===== src/rtl/sort_pkg.sv =====
// rtl/sort_pkg.sv - shared types and sizes for the sorter stream controller
package sort_pkg;
  localparam int N  = 8;
  localparam int AW = 3;
  localparam int DW = 8;

  typedef enum logic [2:0] {
    LOAD   = 3'd0,
    SETTLE = 3'd1,
    START  = 3'd2,
    WAIT   = 3'd3,
    FETCH  = 3'd4,
    EMIT   = 3'd5
  } state_t;
endpackage


===== src/rtl/sort_stream_ctrl.sv =====
// rtl/sort_stream_ctrl.sv - stream front end that loads, starts and drains the 8-entry byte sorter
// Optional SORT_PERF_EN adds the sort_cycles counter output.
module sort_stream_ctrl
  import sort_pkg::*;
#(
  parameter int DW     = sort_pkg::DW,
  parameter int N      = sort_pkg::N,
  parameter int RD_LAT = 2
) (
  input  logic          clk,
  input  logic          nrst,
  input  logic          in_valid,
  output logic          in_ready,
  input  logic [DW-1:0] in_data,
  output logic          out_valid,
  input  logic          out_ready,
  output logic [DW-1:0] out_data,
  output logic          out_last,
  output logic          busy,
  output logic          s_start,
  output logic          s_wr,
  output logic [AW-1:0] s_addr,
  output logic [DW-1:0] s_datain,
  input  logic [DW-1:0] s_dataout,
  input  logic          s_ready
`ifdef SORT_PERF_EN
  ,output logic [15:0]  sort_cycles
`endif
);

  localparam int LW = (RD_LAT > 1) ? $clog2(RD_LAT) : 1;

  state_t        state;
  logic [AW-1:0] count;
  logic [LW-1:0] lat;
  logic          guard;

  always_ff @(posedge clk or negedge nrst) begin
    if (!nrst) begin
      state     <= LOAD;
      count     <= '0;
      lat       <= '0;
      guard     <= 1'b0;
      in_ready  <= 1'b1;
      out_valid <= 1'b0;
      out_data  <= '0;
      out_last  <= 1'b0;
      busy      <= 1'b0;
      s_start   <= 1'b0;
      s_wr      <= 1'b0;
      s_addr    <= '0;
      s_datain  <= '0;
`ifdef SORT_PERF_EN
      sort_cycles <= '0;
`endif
    end else begin
      // Strobes are single-cycle unless a state re-asserts them.
      s_start <= 1'b0;
      s_wr    <= 1'b0;
      case (state)
        LOAD: begin
          if (in_valid && in_ready) begin
            s_wr     <= 1'b1;
            s_addr   <= count;
            s_datain <= in_data;
            busy     <= 1'b1;
            if (count == AW'(N - 1)) begin
              count    <= '0;
              in_ready <= 1'b0;
              state    <= SETTLE;
            end else begin
              count <= count + 1'b1;
            end
          end
        end
        SETTLE: state <= START;
        START: begin
          s_start <= 1'b1;
          guard   <= 1'b1;
          state   <= WAIT;
`ifdef SORT_PERF_EN
          sort_cycles <= '0;
`endif
        end
        WAIT: begin
`ifdef SORT_PERF_EN
          if (sort_cycles != 16'hFFFF) sort_cycles <= sort_cycles + 16'd1;
`endif
          // s_ready may still show idle in the cycle right after the start pulse.
          if (!s_start) begin
            if (guard) begin
              guard <= 1'b0;
            end else if (s_ready) begin
              count  <= '0;
              s_addr <= '0;
              lat    <= '0;
              state  <= FETCH;
            end
          end
        end
        FETCH: begin
          if (lat == LW'(RD_LAT - 1)) begin
            out_data  <= s_dataout;
            out_valid <= 1'b1;
            out_last  <= (count == AW'(N - 1));
            state     <= EMIT;
          end else begin
            lat <= lat + 1'b1;
          end
        end
        EMIT: begin
          if (out_ready) begin
            out_valid <= 1'b0;
            out_last  <= 1'b0;
            if (out_last) begin
              busy     <= 1'b0;
              in_ready <= 1'b1;
              count    <= '0;
              state    <= LOAD;
            end else begin
              count  <= count + 1'b1;
              s_addr <= count + 1'b1;
              lat    <= '0;
              state  <= FETCH;
            end
          end
        end
        default: state <= LOAD;
      endcase
    end
  end

endmodule

===== config.mk =====
export PLATFORM = asap7
export DESIGN_NAME = sort_stream_ctrl
export DESIGN_NICKNAME = d
export VERILOG_FILES = /design/src/rtl/sort_pkg.sv /design/src/rtl/sort_stream_ctrl.sv
export SDC_FILE = /design/constraint.sdc
export NUM_CORES = 1
export LEC_CHECK = 0
export BUFFER_PORTS_ARGS = -buffer_cell BUFx2_ASAP7_75t_R
export CAP_MARGIN = 20
export CORE_MARGIN = 1.2
export CORE_UTILIZATION = 45
export CORNER = BC
export CTS_BUF_LIST = BUFx4_ASAP7_75t_R
export CTS_CLUSTER_SIZE = 30
export DETAILED_ROUTE_END_ITERATION = 8
export PLACE_DENSITY = 0.69
export SYNTH_ARGS = -nofsm -noshare
export SYNTH_HDL_FRONTEND = slang
export SYNTH_SLANG_ARGS = --single-unit

===== constraint.sdc =====
# times in ps, capacitances in fF
create_clock -name clk -period 260 [get_ports clk]
set_clock_uncertainty 20 [all_clocks]
set_input_delay 52 -clock clk [delete_from_list [all_inputs] [get_ports clk]]
set_output_delay 52 -clock clk [all_outputs]
set_load 0.5 [all_outputs]

==> run summary, run 1 <==
Vias per cell - 5.83
Layout Nets - 288
CTS tree - done
Crit. End Element - flop
Top delay family on crit path - flip-flops
R2R depth - 4
Final min period - 223 ps
Total die area - 99.2 um2
Post-Synthesis Cells - 185
Via count - 1,872
Final hold vios - 0
Mean Syn Cell Area - 0.139 um2
Std cell rows - 27
CP Data Required Time - 268 ps
Fill count - 331
Yosys reg bits - 33
Synthesized area - 25.7 um2
Share of layout cells above drive strength 1 - 0.378
M2 wire length - 197 um
Dpl cell area - 31.7 um2
Remaining antenna violation count - 0
Max_slew headroom - 0.749
Static leakage - 15.2 nW
Global-route wire length before repair - 824 um
Io pins - 46
M3 wire length - 234 um
Pin count of the biggest net entering global routing - 19
Setup TNS - 0 ps
Htree depth - 2
M4 Wirelength - 34 um
Die span in x - 9.96 um
Most frequent cells in the layout - BUFx2, INVx1, DFFASRHQNx1, TIEHIx1
Port bufs - 45
Peak supply drop - 5.36 mV
Unrepaired setup endpoints after global routing - no
CP max FO - 12
Overflow after GRT - 0
CP Cell Sequence - OR4x1 > INVx1 > OR3x1 > AO221x2
Worst-path clk slew - 15 ps
Run status - finished, final reports clean
Hold depth - 2
Vias in the first global route - 1,786
Hold WC Path Type - in2reg
Most common cell after layout, fill and taps aside - BUFx2
Finish-stage setup viols - 0
Tot GR Track Use - 0.0653
Tot Pwr - 1.07 mW
Post-CTS setup buffers - 0
CP Data Arrival Time - 232 ps
Initial Utilization - 0.470
Root Buffer - BUFx4
Fmax achieved - 4.47 GHz
Total CTS buffers - 5
Crit path largest cell delay - 75 ps
MaxCap Viol Count - 0
Wirelength, routed - 499 um
Drt wl/cell - 1.55 um
Design area - 32.4 um2
Die H - 9.96 um
Dpl hpwl - 383 um
Violation count after the first detailed-routing iteration - 68
Crit path depth - 4
Clk buf depth - 2
Power Dens Cells - 33,000 mW/mm2
CP Class - reg2reg
Placed Cells incl. Taps - 313
Core Region - 54.7 um2
Clock sink total - 33
DRC viols - 0
Share of the clock period used by the worst path - 0.860
WP buf/inv - 1
First drt pass iteration count - 2
Sequential share of the synthesized area - 0.486
Max-slew violations - 0
Distinct cells, synth - 33
CP max stage cell - DFFASRHQNx1
Startpoint types - flop
Tightest Pin Transition - 80.2 ps
GPL Wtd Cong - 0.529
Non-Filler Instances - 321
Layout area overhead - 25.9%
Syn. warnings - 1
Clock latency on the worst-skew pair - 41 ps
N_diodes - 0
Top routing layer used - M5
==> metal layers <==
metal | GRT usage | vias to the layer above
M1 | - | 736
M2 | 0.146 | 1003
M3 | 0.120 | 99
M4 | 0.0188 | 34
M5 | 0.0369 | 0
M6 | 0 | 0
M7 | 0 | -
==> power breakdown <==
| group | internal [mW] | switching (mW) | total [mW] |
|---|---|---|---|
| registers | 0.310 | 0.0789 | 0.388 |
| logic | 0.297 | 0.265 | 0.563 |
| clock network | 0.0563 | 0.0611 | 0.117 |
==> final timing paths <==
check | startpoint | endpoint | slack (ps)
max | state[0] | count[1] | 37
min | s_dataout[7] | out_data[7] | 4
max reg2reg | state[0] | count[1] | 37
min reg2reg | busy | busy | 19
min in group asynchronous | nrst | s_start | 9
max in group asynchronous | nrst | s_datain[3] | 161
==> cells in the mapped netlist <==
library cell	n	area (um2)
INVx1	34	1.49
DFFASRHQNx1	33	12.5
AND2x2	21	1.84
AO21x1	21	1.84
AO21x2	9	0.919
AOI21x1	6	0.700
NAND2x1	6	0.525
AND4x1	5	0.510
NOR2x1	5	0.437
OR3x1	5	0.437
AND3x1	4	0.350
OR2x2	4	0.350
AND5x1	3	0.350
BUFx3	3	0.262
OA21x2	3	0.306
OAI21x1	3	0.350
AND2x4	2	0.292
NAND3x1	2	0.321
OR4x1	2	0.204
AND3x2	1	0.102
AO221x1	1	0.146
AO221x2	1	0.160
AO22x1	1	0.131
BUFx2	1	0.0729
BUFx4f	1	0.117
BUFx6f	1	0.146
INVx4	1	0.0875
NOR2x2	1	0.146
OA211x2	1	0.117
OA31x2	1	0.219
OAI22x1	1	0.146
OR5x1	1	0.117
TIEHIx1	1	0.0437
==> cells by family after synthesis <==
logic type / synth area share
flops: 0.486
other cells: 0.00170
compound gates: 0.195
simple gates: 0.232
buf+inv: 0.0844
==> registers in the layout, summed over array words and instances (netlist names) <==
| register | cells |
|---|---|
| lat | 1 |
| out_valid | 1 |
| s_wr | 1 |
| s_start | 1 |
| guard | 1 |
| busy | 1 |
| in_ready | 1 |
| s_datain | 8 |
| state | 3 |
| out_data | 8 |
| s_addr | 3 |
| out_last | 1 |
| count | 3 |
==> layout make-up <==
type                    instances  area [um2]  area share
flip-flops and latches         33        12.5       0.386
multi-input cells             110        11.0       0.340
repair buffers                 49        3.62       0.112
inverters                      35        1.57      0.0486
well taps                      54        1.57      0.0486
tie cells                      33        1.44      0.0446
clock buffers                   6       0.612      0.0189
clock inverters                 1      0.0583     0.00180
==> stage by stage <==
step,hold slack (ps),util,worst slack [ps]
after floorplan,6.21,-,66.6
after global placement,18.1,0.578,41.6
after detailed placement,18.5,0.578,39.8
after CTS,2.86,0.592,37.9
after global routing,1.52,0.592,29.1
final,3.59,0.592,36.5
==> repair_timing <==
| item | CTS | global route |
|---|---|---|
| hold endpoints to repair | 15 | 0 |
| resized for setup | 0 | 0 |
| hold buffers | 1 | 0 |
No activity file was read; power rests on OpenSTA's default activity.
==> run 2, diff against run 1 <==
CORE_UTILIZATION = 56   (was 45)
PLACE_DENSITY = 0.83   (was 0.69)
==> run 2 against run 1 <==
Effect of this change: final cell count decreased by 2.5%; flip-flop and latch count unchanged; sequential power about the same; count of clock-buffer cells in the layout unchanged; die area decreased by 15%; first-iteration DRC count decreased by 79%; combinational power increased by 0.7%; total power about the same; worst setup slack got worse by 0.85 ps; fmax decreased by 0.38%; routed wire length decreased by 4.4%.
==> run summary, run 2 (synthesis results as in run 1) <==
Run status - finished, final reports clean
Core Region - 43.4 um2
Total die area - 84.2 um2
Most common cell after layout, fill and taps aside - BUFx2
Via count - 1,908
Clk buf depth - 2
Static leakage - 15.1 nW
Peak supply drop - 5.66 mV
N_diodes - 0
Post-CTS Resized - 0
Clock sink total - 33
Overflow after GRT - 0
Fill count - 228
Hold WC Path Type - in2reg
Max_slew headroom - 0.656
Startpoint types - flop
Most frequent cells in the layout - BUFx2, INVx1, DFFASRHQNx1, TIEHIx1
Power Dens Cells - 33,300 mW/mm2
Final core occ - 0.739
Final hold vios - 0
Clock latency on the worst-skew pair - 40 ps
Post-CTS setup buffers - 0
Worst-path clk slew - 15 ps
CP Data Required Time - 267 ps
Die span in x - 9.18 um
Vias per cell - 6.10
Remaining antenna violation count - 0
Share of layout cells above drive strength 1 - 0.374
Htree depth - 2
CP Data Arrival Time - 231 ps
Tot GR Track Use - 0.0721
Dpl hpwl - 371 um
GPL Wtd Cong - 0.507
Io pins - 46
Fmax achieved - 4.46 GHz
Max-slew violations - 0
Hold_buf cts - 0
Std cell rows - 24
Layout Nets - 286
Unrepaired setup endpoints after global routing - no
Share of the clock period used by the worst path - 0.863
Vias in the first global route - 1,754
First drt pass iteration count - 2
Wirelength, routed - 477 um
Initial Utilization - 0.593
Pin count of the biggest net entering global routing - 34
Finish-stage setup viols - 0
Final min period - 224 ps
CP Class - reg2reg
MaxCap Viol Count - 0
Setup TNS - 0 ps
Biggest registers after layout - out_data (8), s_datain (8)
Violation count after the first detailed-routing iteration - 14
CP max FO - 12
Total CTS buffers - 5
Port bufs - 45
Root Buffer - BUFx4
Die H - 9.18 um
Drt wl/cell - 1.52 um
Global-route wire length before repair - 797 um
Tightest Pin Transition - 110 ps
CTS tree - done
Layout area overhead - 24.6%
Crit. End Element - flop
DRC viols - 0
## run 2: cell count changes in the layout (fill, tap and decap cells not counted), sizes merged
cell  change
BUF       -2
## run 2: worst paths after layout
kind / slack, ps / end / cells past startpoint / start
worst max-delay path: 36 / s_datain[5] / 4 / state[0]
worst min-delay path: 4 / out_data[6] / 2 / s_dataout[6]
worst max register to register: 36 / s_datain[5] / 4 / state[0]
worst min register to register: 19 / busy / 1 / busy
max in group asynchronous: 165 / in_ready / 1 / nrst
min in group asynchronous: 7 / s_datain[4] / 1 / nrst
## run 2: power breakdown
part	internal, mW	switching [mW]
registers	0.310	0.0755
logic	0.297	0.270
clock network	0.0563	0.0596
total	0.663	0.405
## run 2: worst max-delay path, cell delays in order (launching register included)
cell and delay (ps):
DFFASRHQNx1 77, AND2x4 29, AND4x1 47, AND2x2 23, AO21x2 12
## run 2: area by class of cell
class	instances	area, um2	area share
well taps	48	1.40	0.0437
multi-input cells	110	11.0	0.343
repair buffers	47	3.46	0.108
flip-flops and latches	33	12.5	0.390
clock buffers	6	0.612	0.0191
clock inverters	1	0.0583	0.00182
tie cells	33	1.44	0.0450
inverters	35	1.57	0.0491
## run 2: through the flow
stage / setup WS (ps) / hold WS [ps] / std cells / power (mW) / area (um2)
finish: 35.7 / 3.53 / 313 / 1.07 / 32.1
floorplan: 66.6 / 6.21 / 217 / 0.836 / 27.1
global placement: 43.2 / 18.2 / 306 / 0.951 / 31.4
global route: 29.6 / 2.23 / 313 / 1.11 / 32.1
detailed placement: 40.1 / 18.9 / 306 / 0.955 / 31.4
CTS: 37.4 / 3.38 / 313 / 1.07 / 32.1
## run 2: per-layer routing
| layer | track usage | wire [um] | up-vias |
|---|---|---|---|
| M2 | 0.155 | 167 | 997 |
| M6 | 0 | 0 | 0 |
| M1 | - | - | 732 |
| M5 | 0.0312 | 28 | 2 |
| M4 | 0.0257 | 49 | 34 |
| M3 | 0.140 | 232 | 143 |
| M7 | 0 | 0 | - |
==> run 3, diff against run 2 <==
HOLD_SLACK_MARGIN = 12.0   (was unset)
==> run 3 against run 2 <==
Effect of this change: via count grew 1.0%; die area unchanged; total power up 0.36%; count of clock-buffer cells in the layout unchanged; sequential share of layout area fell by 0.78 points; final area rose by 2.0%; routed wire length grew 1.7%; sequential power is essentially flat; hold slack improved by 12 ps.
==> run summary, run 3 (synthesis results as in run 1) <==
M3 wire length - 238 um
Non-Filler Instances - 322
First drt pass iteration count - 3
Register Area - 12.5 um2
Htree depth - 2
Initial Utilization - 0.593
M2 global-route usage - 0.156
Setup TNS - 0 ps
Die span in x - 9.18 um
Vias per cell - 5.99
Die H - 9.18 um
Peak supply drop - 5.67 mV
Overflow after GRT - 0
M3 Track Usage GR - 0.144
Tot GR Track Use - 0.0733
Post-CTS Resized - 0
Fin Hold WS - 15.1 ps
Io pins - 46
Power Dens Cells - 32,800 mW/mm2
Post-CTS setup buffers - 0
M4 Use GR - 0.0262
DRC viols - 0
Final min period - 225 ps
Final hold vios - 0
Share of the clock period used by the worst path - 0.864
MaxCap Viol Count - 0
Remaining antenna violation count - 0
Global-route wire length before repair - 810 um
Worst-path clk slew - 15 ps
GPL Wtd Cong - 0.507
Static leakage - 15.5 nW
Wirelength, routed - 485 um
Fmax achieved - 4.45 GHz
Tightest Pin Transition - 109 ps
P_sw - 0.407 mW
Run status - finished, final reports clean
Via count - 1,928
Reg power frac - 0.360
CP Cell Sequence - AND2x4 > AND4x1 > AND2x2 > AO21x2
Max_slew headroom - 0.659
Hold_buf cts - 9
Std cell rows - 24
Max-slew violations - 0
Layout Nets - 295
Pin count of the biggest net entering global routing - 34
Biggest registers after layout - out_data (8), s_datain (8)
CP Class - reg2reg
Dpl hpwl - 371 um
Cell-internal power - 0.665 mW
Fill count - 216
Multi-input logic area - 11.0 um2
Clk buf depth - 2
Violation count after the first detailed-routing iteration - 21
CTS tree - done
Clock latency on the worst-skew pair - 40 ps
Finish-stage setup viols - 0
Vias in the first global route - 1,783
N_diodes - 0
Share of layout cells above drive strength 1 - 0.394
Startpoint types - flop
Layout area overhead - 27.1%
Crit. End Element - flop
Hold WC Path Type - in2reg
CP Data Arrival Time - 232 ps
Tot Pwr - 1.07 mW
Total die area - 84.2 um2
Clock power share - 0.108
CP max FO - 12
Crit path largest cell delay - 77 ps
Sw Share - 0.380
Core Region - 43.4 um2
Root Buffer - BUFx4
Placed Cells incl. Taps - 306
Comb power frac - 0.532
CP max stage cell - DFFASRHQNx1
Setup ws final - 35.3 ps
Post-Place Setup Slack - 40.1 ps
Unrepaired setup endpoints after global routing - no
Drt wl/cell - 1.51 um
M2 wire length - 173 um
Most frequent cells in the layout - BUFx2, INVx1, DFFASRHQNx1, TIEHIx1
Clock sink total - 33
Total CTS buffers - 5
Port bufs - 45
Most common cell after layout, fill and taps aside - BUFx2
M4 Wirelength - 46 um
CP Data Required Time - 267 ps
Layer with the highest usage - M2
run 3: stage by stage:
step,area (um2),util
floorplan,27.1,-
global placement,31.4,0.723
detailed placement,31.4,0.723
CTS,32.7,0.754
global route,32.7,0.754
finish,32.7,0.754
run 3: layout make-up:
class | count | area share
well taps | 48 | 0.0428
flip-flops and latches | 33 | 0.382
repair buffers | 56 | 0.126
multi-input cells | 110 | 0.336
inverters | 35 | 0.0481
tie cells | 33 | 0.0441
clock inverters | 1 | 0.00178
clock buffers | 6 | 0.0187
run 3: metal layers:
metal	share of wire	up-vias
M5	0.056	0
M4	0.095	32
M1	-	750
M2	0.36	1015
M7	0	-
M3	0.49	131
M6	0	0
run 3: power groups by stage:
stage	logic [mW]	registers [mW]	clock network (mW)
6_report	0.570	0.386	0.116
5_1_grt	0.600	0.391	0.123
4_1_cts	0.571	0.385	0.117
3_5_place_dp	0.566	0.389	0
3_3_place_gp	0.563	0.388	0
2_1_floorplan	0.464	0.372	0
run 3: critical path: cells and delay by family (launching register included):
kind / cells / cell delay (ps)
simple gates: 3 / 99
flops: 1 / 77
compound gates: 1 / 12
run 3: final timing paths:
| path | start | to | slack (ps) | depth (start not counted) |
|---|---|---|---|---|
| min | s_dataout[5] | out_data[5] | 15 | 3 |
| max in group asynchronous | nrst | in_ready | 153 | 2 |
| min in group asynchronous | nrst | s_datain[4] | 19 | 2 |
| max | state[0] | s_datain[5] | 35 | 4 |
| max reg2reg | state[0] | s_datain[5] | 35 | 4 |
| min reg2reg | busy | busy | 19 | 1 |
